[config.mk]
export PLATFORM = asap7
export DESIGN_NAME = lsu_dmem
export DESIGN_NICKNAME = d
export VERILOG_FILES = /design/src/rtl/lsu_pkg.sv /design/src/rtl/lsu_load_align.sv /design/src/rtl/lsu_dmem.sv
export SDC_FILE = /design/constraint.sdc
export NUM_CORES = 1
export LEC_CHECK = 0
export ABC_AREA = 1
export BUFFER_PORTS_ARGS = -buffer_cell BUFx2_ASAP7_75t_R
export CAP_MARGIN = 20
export CORE_MARGIN = 2
export CORE_UTILIZATION = 54
export CORNER = TC
export CTS_CLUSTER_SIZE = 28
export DETAILED_ROUTE_END_ITERATION = 16
export PLACE_DENSITY = 0.84
export SYNTH_ARGS = -nofsm -noshare
export SYNTH_HDL_FRONTEND = slang
export SYNTH_HIERARCHICAL = 1
export SYNTH_MINIMUM_KEEP_SIZE = 0
export SYNTH_SLANG_ARGS = --single-unit
[constraint.sdc]
# times in ps, capacitances in fF
create_clock -name CLK -period 370 [get_ports CLK]
set_input_delay 74 -clock CLK [delete_from_list [all_inputs] [get_ports CLK]]
set_output_delay 74 -clock CLK [all_outputs]
set_load 2 [all_outputs]
[src/rtl/lsu_pkg.sv]
// lsu_pkg: shared funct3 codes, LSU state encoding and byte-enable generation.
package lsu_pkg;

    localparam logic [2:0] F3_B  = 3'b000;
    localparam logic [2:0] F3_H  = 3'b001;
    localparam logic [2:0] F3_W  = 3'b010;
    localparam logic [2:0] F3_BU = 3'b100;
    localparam logic [2:0] F3_HU = 3'b101;

    typedef enum logic [1:0] {IDLE, ACCESS, RESP} lsu_state_t;

    function automatic logic [3:0] be_gen(input logic [2:0] funct3, input logic [1:0] a);
        return funct3 == F3_B ? 4'b0001 << a : funct3 == F3_H ? 4'b0011 << a : 4'hF;
    endfunction

endpackage

[src/rtl/lsu_load_align.sv]
// lsu_load_align: picks the addressed byte/half of a DMEM word and sign/zero-extends it.
module lsu_load_align
    import lsu_pkg::*;
(
    input  logic [31:0] i_data,
    input  logic [2:0]  i_funct3,
    input  logic [1:0]  i_a,
    output logic [31:0] o_rdata
);

    logic [7:0]  w_b;
    logic [15:0] w_h;

    assign w_b = i_data[{i_a, 3'b000} +: 8];
    assign w_h = i_a[1] ? i_data[31:16] : i_data[15:0];

    assign o_rdata = i_funct3 == F3_B  ? {{24{w_b[7]}}, w_b} :
                     i_funct3 == F3_BU ? {24'b0, w_b} :
                     i_funct3 == F3_H  ? {{16{w_h[15]}}, w_h} :
                     i_funct3 == F3_HU ? {16'b0, w_h} :
                     i_funct3 == F3_W  ? i_data : '0;

endmodule

[src/rtl/lsu_dmem.sv]
// lsu_dmem: RV32I load/store unit bridging a valid/ready core port to a req/ack DMEM port.
// Define LSU_TIMEOUT_EN to abort an ACCESS after TIMEOUT cycles without d_ack.
module lsu_dmem
    import lsu_pkg::*;
#(
    parameter int DATA_W     = 32,
    parameter int ADDR_W     = 32,
    parameter int DMEM_DEPTH = 1024,
    parameter int TIMEOUT    = 15,
    localparam int DA_W      = $clog2(DMEM_DEPTH)
) (
    input  logic              CLK,
    input  logic              RESET_N,
    input  logic              req_valid,
    output logic              req_ready,
    input  logic              req_we,
    input  logic [2:0]        req_funct3,
    input  logic [ADDR_W-1:0] req_addr,
    input  logic [DATA_W-1:0] req_wdata,
    output logic              rsp_valid,
    output logic [DATA_W-1:0] rsp_rdata,
    output logic              rsp_err,
    output logic [DA_W-1:0]   daddr,
    output logic [DATA_W-1:0] ddata_w,
    output logic              d_rw,
    output logic [3:0]        d_be,
    output logic              d_req,
    input  logic              d_ack,
    input  logic [DATA_W-1:0] ddata_r
);

    if (DATA_W != 32 || TIMEOUT < 1) begin : g_cfg
        $error("lsu_dmem: DATA_W must be 32 and TIMEOUT at least 1");
    end

    lsu_state_t        r_state;
    logic              r_we;
    logic [2:0]        r_f3;
    logic [1:0]        r_a;
    logic              w_fire, w_bad_f3, w_misal, w_oor, w_err, w_expire;
    logic [DATA_W-1:0] w_ld, w_wd;

    assign w_fire   = req_valid && req_ready;
    assign w_bad_f3 = req_we ? !(req_funct3 inside {F3_B, F3_H, F3_W})
                             : !(req_funct3 inside {F3_B, F3_H, F3_W, F3_BU, F3_HU});
    assign w_misal  = (req_funct3[1:0] == 2'b01 && req_addr[0]) ||
                      (req_funct3[1:0] == 2'b10 && req_addr[1:0] != 2'b00);
    // Word-index compare also covers any address bit above the DMEM window.
    assign w_oor    = (req_addr >> 2) >= ADDR_W'(DMEM_DEPTH);
    assign w_err    = w_bad_f3 || w_misal || w_oor;
    assign w_wd     = req_funct3[1:0] == 2'b00 ? {4{req_wdata[7:0]}} :
                      req_funct3[1:0] == 2'b01 ? {2{req_wdata[15:0]}} : req_wdata;

    lsu_load_align u_align (
        .i_data   (ddata_r),
        .i_funct3 (r_f3),
        .i_a      (r_a),
        .o_rdata  (w_ld)
    );

`ifdef LSU_TIMEOUT_EN
    localparam int CNT_W = $clog2(TIMEOUT + 1) < 4 ? 4 : $clog2(TIMEOUT + 1);
    logic [CNT_W-1:0] r_cnt;
    assign w_expire = r_cnt == CNT_W'(TIMEOUT - 1);
    always_ff @(posedge CLK or negedge RESET_N) begin
        if (!RESET_N) r_cnt <= '0;
        else          r_cnt <= (r_state == ACCESS && !d_ack && !w_expire) ? r_cnt + 1'b1 : '0;
    end
`else
    assign w_expire = 1'b0;
`endif

    always_ff @(posedge CLK or negedge RESET_N) begin
        if (!RESET_N) begin
            r_state   <= IDLE;
            r_we      <= 1'b0;
            r_f3      <= '0;
            r_a       <= '0;
            req_ready <= 1'b1;
            rsp_valid <= 1'b0;
            rsp_rdata <= '0;
            rsp_err   <= 1'b0;
            daddr     <= '0;
            ddata_w   <= '0;
            d_rw      <= 1'b0;
            d_be      <= '0;
            d_req     <= 1'b0;
        end else begin
            case (r_state)
                IDLE: if (w_fire) begin
                    r_we      <= req_we;
                    r_f3      <= req_funct3;
                    r_a       <= req_addr[1:0];
                    daddr     <= req_addr[DA_W+1:2];
                    ddata_w   <= w_wd;
                    d_rw      <= req_we;
                    d_be      <= req_we ? be_gen(req_funct3, req_addr[1:0]) : 4'hF;
                    req_ready <= 1'b0;
                    if (w_err) begin
                        rsp_valid <= 1'b1;
                        rsp_err   <= 1'b1;
                        r_state   <= RESP;
                    end else begin
                        d_req   <= 1'b1;
                        r_state <= ACCESS;
                    end
                end
                ACCESS: if (d_ack) begin
                    d_req     <= 1'b0;
                    rsp_valid <= 1'b1;
                    rsp_rdata <= r_we ? '0 : w_ld;
                    r_state   <= RESP;
                end else if (w_expire) begin
                    d_req     <= 1'b0;
                    rsp_valid <= 1'b1;
                    rsp_err   <= 1'b1;
                    r_state   <= RESP;
                end
                default: begin
                    rsp_valid <= 1'b0;
                    rsp_err   <= 1'b0;
                    rsp_rdata <= '0;
                    req_ready <= 1'b1;
                    r_state   <= IDLE;
                end
            endcase
        end
    end

endmodule

==> key figures, run 1 <==
Routing
  • Via density: roughly 6.5
  • Vias: 6451
  • Routed WL: 2020 um
  • Routed wire per std cell: 2.03 um
  • DRC errors left: 0
  • Pre-antenna DRT Iters: 4
  • DR iter-0 viols: 221
  • Antenna Violating Nets Remaining: 0

Timing
  • Count of pins over their slew limit: 0
  • Slew margin rel.: 57.8%
  • RSZ-0062 raised after global routing: no
  • Min Clock Period, post-route: 309 ps
  • Total negative slack: 0 ps
  • FMAX: 3230 MHz
  • Setup ws final: 60.8 ps
  • Final Setup Violations: 0
  • Final Skew: 5.09 ps
  • Final Hold Vio Count: 0
  • Fin crit share: 83.6%
  • Actual slew at the worst max-slew pin: 135 ps

Clocking
  • H-Tree Depth: 3
  • Cts hold-fix bufs: 0
  • CTS Buf Count: 9
  • CTS tree: done
  • CTS sink cnt: 90
  • Clock slew at reported path FFs: 30 ps
  • Root Buffer: BUFx4
  • Post-CTS sizing: 0
  • Postcts setup bufs: 0
  • Clock buffer depth: 2
  • Worst skew pair latency: 67 ps

Pwr
  • Sw Ratio: 45.9%
  • LEAKAGE: between 70 and 80 nW
  • Switching component of the power: 0.000656 W
  • PwrDens: 13800 nW/um2
  • Combinational power share: just under 60%
  • Reg power frac: around 29%
  • Peak VDD IR: 5270 uV
  • Clock Power Share: 12.5%
  • Int Power: roughly 0.00077 W

Setup path
  • Critical Path RT: between 400 and 500 ps
  • Crit path max fanout: 24
  • CP Capture Type: flop
  • Slowest stage cell, crit path: DFFASRHQNx1
  • Most Frequent Cell on Critical Path: OAI21x1
  • Top cell family by delay on the critical path: buffers and inverters
  • Crit-path cells: INVx1, INVx5, OAI21x1, NOR2x2, OAI21x1, BUFx6f, NAND2x1, AND3x1, AO21x1
  • Worst path bufs/invs: 3
  • Crit path DAT: 359 ps
  • CP peak stage delay: about 66 ps
  • Setup crit start kind: flop
  • Worst setup path category: reg -> reg

Placement
  • Cell Area, Placed: between 100 and 150 um2
  • Placer congestion estimate: 0.572
  • Hpwl dp: 1630 um
  • PortBufs: between 150 and 200
  • DP Worst Slack: 74.2 ps

Die
  • IO Count: 187
  • Initial core utilization: 55.9%
  • Die area: roughly 270 um2
  • Die W: between 15 and 20 um
  • Core area: 151 um2
  • Num rows: 45
  • Die height: 16.5 um

Flow run
  • Max-Cap Viols: 0

Synth
  • Syn. warnings: 33
  • Syn Area/Cell: approximately 0.13 um2
  • Share of the synthesized area in the top cell type: approximately two fifths
  • Synth area leader: DFFASRHQNx1
  • Synth area leaders: DFFASRHQNx1 40%, AO21x1 7.5%, INVx1 5.6%
  • Post-Synthesis Cells: 638
  • Number of synthesized register bits: 90
  • Synthesized area: 84.3 um2
  • Distinct cells, synth: 31
  • Register area share after synthesis: 40.5%

Cells and area
  • Sequential Area: about 34 um2
  • N_diodes: 0
  • Area occupied by multi-input gates: a little over 40 um2
  • Fill cells: 844
  • NumNets Final: 1006
  • Final Cell Area: 104 um2
  • Layout cell share with drive strength beyond 1: 35.5%
  • Area Growth Syn to Fin: 22.8%

Run status
  • Status: finished, final reports clean

Global route
  • Largest net degree at the start of global routing: 49
  • Grt ovf: 0
  • Global-route usage over all layers: 9.05%
  • Vias in the first global route: about 6100
  • First-pass GRT wire length: 3120 um

Worst hold path
  • Hold Path Class: in -> async
## layout by cell type (no fill, tap or decap), drive strengths merged
cell / instances
AOI21: 24
NOR2: 52
AO221: 7
AO22: 8
AND2: 40
NAND2: 69
AO21: 73
NAND3: 8
AND3: 51
TIEHI: 90
AOI22: 9
DFFASRHQN: 90
BUF: 210
OAI21: 25
OA21: 11
OA22: 16
NOR3: 1
INV: 122
OR3: 1
## power by group through the flow
stage	Combinational (W)	Sequential (W)	Clock (W)
2_1_floorplan	0.000716	0.000412	0
3_3_place_gp	0.000836	0.000417	0
3_5_place_dp	0.000843	0.000418	0
4_1_cts	0.000844	0.000411	0.000179
5_1_grt	0.000884	0.000416	0.000187
6_report	0.000840	0.000410	0.000178
## metal layers
| metal | GRT usage, % | wire, um | vias up |
|---|---|---|---|
| M1 | - | - | 2483 |
| M2 | 18.0 | 637 | 3398 |
| M3 | 17.1 | 916 | 450 |
| M4 | 5.70 | 322 | 116 |
| M5 | 3.83 | 144 | 2 |
| M6 | 0 | 0 | 2 |
| M7 | 0 | 0 | - |
## flip-flops by register name (all words and copies together), names as in the netlist
signal,cells
r_state,2
d_req,1
r_f3,3
rsp_rdata,32
rsp_err,1
rsp_valid,1
r_a,2
ddata_w,32
req_ready,1
r_we,1
daddr,10
d_be,4
## cells in the mapped netlist, drive strengths merged
library cell / count
INV: 117
OR3: 1
NOR3: 1
DFFASRHQN: 90
AOI22: 9
AO21: 73
AO22: 8
NAND3: 8
AO221: 7
OA22: 16
AND3: 51
OA21: 11
NAND2: 69
AND2: 40
TIEHI: 1
BUF: 35
NOR2: 52
OAI21: 25
AOI21: 24
## path summary, 6_finish.rpt
| check | startpoint | to | slack (ps) | depth (start not counted) |
|---|---|---|---|---|
| setup / recovery | r_a[1]$_DFFE_PN0P_ | rsp_rdata[16]$_DFFE_PN0P_ | 61 | 9 |
| hold / removal | RESET_N | rsp_rdata[10]$_DFFE_PN0P_ | 7 | 1 |
| setup reg to reg | r_a[1]$_DFFE_PN0P_ | rsp_rdata[16]$_DFFE_PN0P_ | 61 | 9 |
| hold reg to reg | rsp_err$_DFFE_PN0P_ | rsp_err$_DFFE_PN0P_ | 55 | 1 |
| max in group asynchronous | RESET_N | ddata_w[9]$_DFFE_PN0P_ | 273 | 2 |
| min in group CLK | req_addr[11] | daddr[9]$_DFFE_PN0P_ | 23 | 2 |
## cell type report
| class | count | share of cell area (%) |
|---|---|---|
| Clock buffer | 11 | 1.15 |
| Clock inverter | 5 | 0.535 |
| Inverter | 117 | 5.17 |
| Multi-Input combinational cell | 395 | 39.5 |
| Sequential cell | 90 | 33.0 |
| Tap cell | 90 | 2.53 |
| Tie cell | 90 | 3.80 |
| Timing Repair Buffer | 199 | 14.4 |
## kinds of logic after synthesis
family / after synthesis / share of synthesized area (%)
buffers and inverters: 152 / 11.0
AND/OR/NAND/NOR: 222 / 26.0
AO/OA/AOI/OAI: 173 / 22.5
other: 1 / 0.0519
flip-flops: 90 / 40.5
## per-stage QoR
step / utilization [%] / instances / total power (W) / hold WS, ps
after floorplan: - / 727 / 0.00113 / 47.3
after global placement: 67.4 / 981 / 0.00125 / 57.0
after detailed placement: 67.4 / 981 / 0.00126 / 57.1
after CTS: 68.6 / 997 / 0.00143 / 5.53
after global routing: 68.6 / 997 / 0.00149 / 3.71
final: 68.6 / 997 / 0.00143 / 6.68
No activity file was read; power rests on OpenSTA's default activity.
==> run 2: changes to the inputs <==
--- a/config.mk
+++ b/config.mk
@@ -5,15 +5,15 @@
 export SDC_FILE = /design/constraint.sdc
 export NUM_CORES = 1
 export LEC_CHECK = 0
-export ABC_AREA = 1
+export ABC_AREA = 0
 export BUFFER_PORTS_ARGS = -buffer_cell BUFx2_ASAP7_75t_R
 export CAP_MARGIN = 20
 export CORE_MARGIN = 2
-export CORE_UTILIZATION = 54
+export CORE_UTILIZATION = 48
 export CORNER = TC
 export CTS_CLUSTER_SIZE = 28
 export DETAILED_ROUTE_END_ITERATION = 16
-export PLACE_DENSITY = 0.84
+export PLACE_DENSITY = 0.8
 export SYNTH_ARGS = -nofsm -noshare
 export SYNTH_HDL_FRONTEND = slang
 export SYNTH_HIERARCHICAL = 1
==> constraint.sdc (replaced) <==
# times in ps, capacitances in fF
create_clock -name CLK -period 270 [get_ports CLK]
set_input_delay 54 -clock CLK [delete_from_list [all_inputs] [get_ports CLK]]
set_output_delay 54 -clock CLK [all_outputs]
set_load 2 [all_outputs]
==> run 2 against run 1 <==
  * Clock-buffer cell count up 3
  * Hold slack better by 5.3 ps
  * Clock skew down 0.53 ps
  * Die area down 1.1%
  * Core utilization down 4.6 points
  * Via count down 2.4%
  * Critical path type unchanged
  * Largest power group unchanged
==> key figures, run 2 <==
Cells and area
  • Most common cell after layout, fill and taps aside: BUFx2
  • Leading cell types in the layout, fill and taps excluded: 188 x BUFx2, 111 x INVx1, 90 x DFFASRHQNx1, 90 x TIEHIx1, 59 x AO21x1
  • Area Growth Syn to Fin: 29.6%
  • N_diodes: 0 (unchanged)
  • Biggest regs: ddata_w x32, rsp_rdata x32, daddr x10
  • Layout cell share with drive strength beyond 1: 41.5% (+5.9 points)
  • NumNets Final: 913 (-9.2%)
  • Post-Layout Cell Count: 903 (-9.4%)

Routing
  • Antenna Violating Nets Remaining: 0 (unchanged)
  • M3 wire len: 910 um (-0.66%)
  • Vias: 6296 (-2.4%)
  • Via density: 6.97 (+7.8%)
  • Top Metal Used: M5
  • Pre-antenna DRT Iters: 4 (unchanged)
  • M4 WL post-DR: 324 um (+0.62%)
  • DRC errors left: 0 (unchanged)
  • DR iter-0 viols: 137 (-38%)
  • WL M2: 663 um (+4.1%)
  • Routed wire per std cell: 2.27 um (+12%)
  • Routed WL: 2050 um (+1.5%)

Synth
  • Number of synthesized register bits: 90 (unchanged)
  • Largest family of logic cells by synthesized area: compound AO/OA/AOI/OAI gates
  • Post-synthesis compound-gate area fraction: 31.7% (+9.2 points)
  • Register area share after synthesis: 46.2% (+5.7 points)
  • Synth top cells by count: 113 x INVx1, 90 x DFFASRHQNx1, 59 x AO21x1
  • Synth area leaders: DFFASRHQNx1 46%, AO22x1 8.5%, AO21x1 7.0%
  • Main flop type after synthesis: DFFASRHQNx1
  • Synthesized-area fraction occupied by and/or/nand/nor cells: 11.7% (-14 points)
  • Synth area leader: DFFASRHQNx1
  • Syn Area/Cell: 0.139 um2 (+5.3%)
  • Most common cell in the netlist: INVx1
  • Share of the synthesized area in the top cell type: 46.2% (+5.7 points)
  • Ys async rst share: 100% (unchanged)
  • Adder-cell share of the synthesized area: 0% (unchanged)
  • Distinct cells, synth: 34 (+9.7%)
  • Post-synthesis xor/xnor area fraction: 0% (unchanged)
  • Syn. warnings: 33 (unchanged)
  • Post-Synthesis Cells: 531 (-17%)
  • Synthesized area: 73.9 um2 (-12%)

Timing
  • Fin crit share: 97.4% (+14 points)
  • Count of pins over their slew limit: 0 (unchanged)
  • Slew margin rel.: 67.6% (+9.7 points)
  • FMAX: 3800 MHz (+18%)
  • Final Skew: 4.57 ps (-0.526 ps)
  • Min Clock Period, post-route: 263 ps (-46.1 ps)
  • Final Hold Vio Count: 0 (unchanged)
  • Final Setup Violations: 0 (unchanged)
  • RSZ-0062 raised after global routing: no
  • Setup ws final: 6.92 ps (-53.9 ps)
  • Actual slew at the worst max-slew pin: 104 ps (-31.2 ps)
  • Total negative slack: 0 ps (unchanged)

Setup path
  • Setup crit start kind: flop
  • Crit-path cells: INVx2, INVx1, AO21x2, BUFx3, AO22x1, OA211x2, AO22x1
  • Slowest stage cell, crit path: DFFASRHQNx1
  • Critical Path RT: 331 ps (-89 ps)
  • CP Capture Type: flop
  • CP peak stage delay: 63 ps (-3 ps)
  • Crit path max fanout: 17 (-29%)
  • Most Frequent Cell on Critical Path: AO22x1
  • Worst setup path category: reg -> reg
  • Crit path DAT: 324 ps (-35 ps)

Placement
  • Hpwl dp: 1630 um (about the same)
  • PortBufs: 186 (unchanged)
  • Placed cell count: 885 (-9.8%)
  • Placer congestion estimate: 0.560 (-2.2%)
  • DP Worst Slack: 4.91 ps (-69.3 ps)

Global route
  • Vias in the first global route: 5874 (-3.0%)
  • Grt ovf: 0 (unchanged)
  • Largest net degree at the start of global routing: 60 (+22%)
  • Global-route usage over all layers: 9.12% (+0.070 points)
  • First-pass GRT wire length: 3130 um (+0.22%)

Die
  • IO Count: 187 (unchanged)
  • Num rows: 45 (unchanged)
  • Die W: 16.4 um (-0.54%)
  • Die height: 16.4 um (-0.54%)
  • Die area: 269 um2 (-1.1%)
  • Core area: 150 um2 (-0.87%)
  • Initial core utilization: 49.4% (-6.5 points)

Clocking
  • H-Tree Depth: 3 (unchanged)
  • Clock slew at reported path FFs: 25 ps (-5 ps)
  • Worst skew pair latency: 65 ps (-2 ps)
  • CTS Buf Count: 9 (unchanged)
  • Root Buffer: BUFx4
  • CTS sink cnt: 90 (unchanged)
  • CTS tree: done
  • Clock buffer depth: 2 (unchanged)

Pwr
  • PwrDens: 18600 nW/um2 (+35%)
  • LEAKAGE: 66.9 nW (-9.1%)
  • Peak VDD IR: 5080 uV (-3.6%)

Run status
  • Status: finished, final reports clean

Worst hold path
  • Hold Path Class: in -> async

Flow run
  • Max-Cap Viols: 0 (unchanged)
## run 2: cell types whose count changed after synthesis, sizes merged, moves of 6 or more
cell / before / now
AO222: 0 / 15
AO21: 73 / 61
AOI21: 24 / 18
OAI21: 25 / 1
OR4: 0 / 6
AO221: 7 / 0
OA22: 16 / 0
NAND3: 8 / 0
AND3: 51 / 4
NAND2: 69 / 21
OA211: 0 / 34
NOR2: 52 / 13
AO22: 8 / 49
## run 2: timing repair
action | 4_1_cts | 5_1_grt
gates resized for setup | 0 | 4
endpoints found under the setup margin | 0 | 43
setup buffers | 0 | 2
hold buffers | 1 | 0
endpoints found under the hold margin | 23 | 0
## run 2: kinds of logic (layout without fill, tap and decap cells)
group | count (synthesis) | count (layout)
buffers and inverters | 147 | 340
other | 1 | 90
DFF | 90 | 90
and+or+nand+nor | 94 | 94
AOI/OAI and AO/OA | 199 | 199
## run 2: path summary, 6_finish.rpt
| path | start | slack (ps) | to | cells after the start |
|---|---|---|---|---|
| worst max register to register | r_a[1]$_DFFE_PN0P_ | 7 | rsp_rdata[25]$_DFFE_PN0P_ | 7 |
| max in group asynchronous | RESET_N | 177 | daddr[9]$_DFFE_PN0P_ | 3 |
| worst min-delay path | RESET_N | 12 | rsp_rdata[2]$_DFFE_PN0P_ | 2 |
| worst min register to register | d_be[0]$_DFFE_PN0P_ | 57 | d_be[0]$_DFFE_PN0P_ | 1 |
| worst max-delay path | r_a[1]$_DFFE_PN0P_ | 7 | rsp_rdata[25]$_DFFE_PN0P_ | 7 |
| min in group CLK | req_addr[9] | 22 | daddr[7]$_DFFE_PN0P_ | 3 |
## run 2: area by class of cell
type / count / area [um2]
inverters: 113 / 4.97
multi-input cells: 293 / 32.0
tie cells: 90 / 3.94
clock buffers: 14 / 1.62
clock inverters: 1 / 0.0875
repair buffers: 212 / 16.3
well taps: 90 / 2.62
flip-flops and latches: 90 / 34.1
fillers: 759 / 53.9
## run 2: critical path, delay by kind of cell (launching register included)
family                 cells  cell delay (ps)
buffers and inverters      3               71
flip-flops                 1               63
AO/OA/AOI/OAI              4              124
## run 2: metrics by stage
step	utilization, %	hold WS (ps)	total power (W)	cell area [um2]
6_report	64.0	12.0	0.00178	95.7
5_1_grt	64.0	8.68	0.00184	95.7
4_1_cts	63.8	13.1	0.00178	95.4
3_5_place_dp	62.6	57.2	0.00154	93.6
3_3_place_gp	62.6	57.0	0.00153	93.6
2_1_floorplan	-	27.3	0.00131	77.8
## run 2: per-layer routing
layer	vias to the layer above	track usage [%]
M4	128	5.27
M7	-	0
M5	0	4.15
M6	0	0
M1	2293	-
M3	551	16.8
M2	3324	18.9
## run 2: where the power goes
group | total (W) | leakage, nW | internal (W) | switching [W]
logic | 0.000990 | 50.1 | 0.000483 | 0.000508
registers | 0.000553 | 14.7 | 0.000489 | 0.0000646
clock network | 0.000239 | 2.10 | 0.000109 | 0.000129
total | 0.00178 | 66.9 | 0.00108 | 0.000702
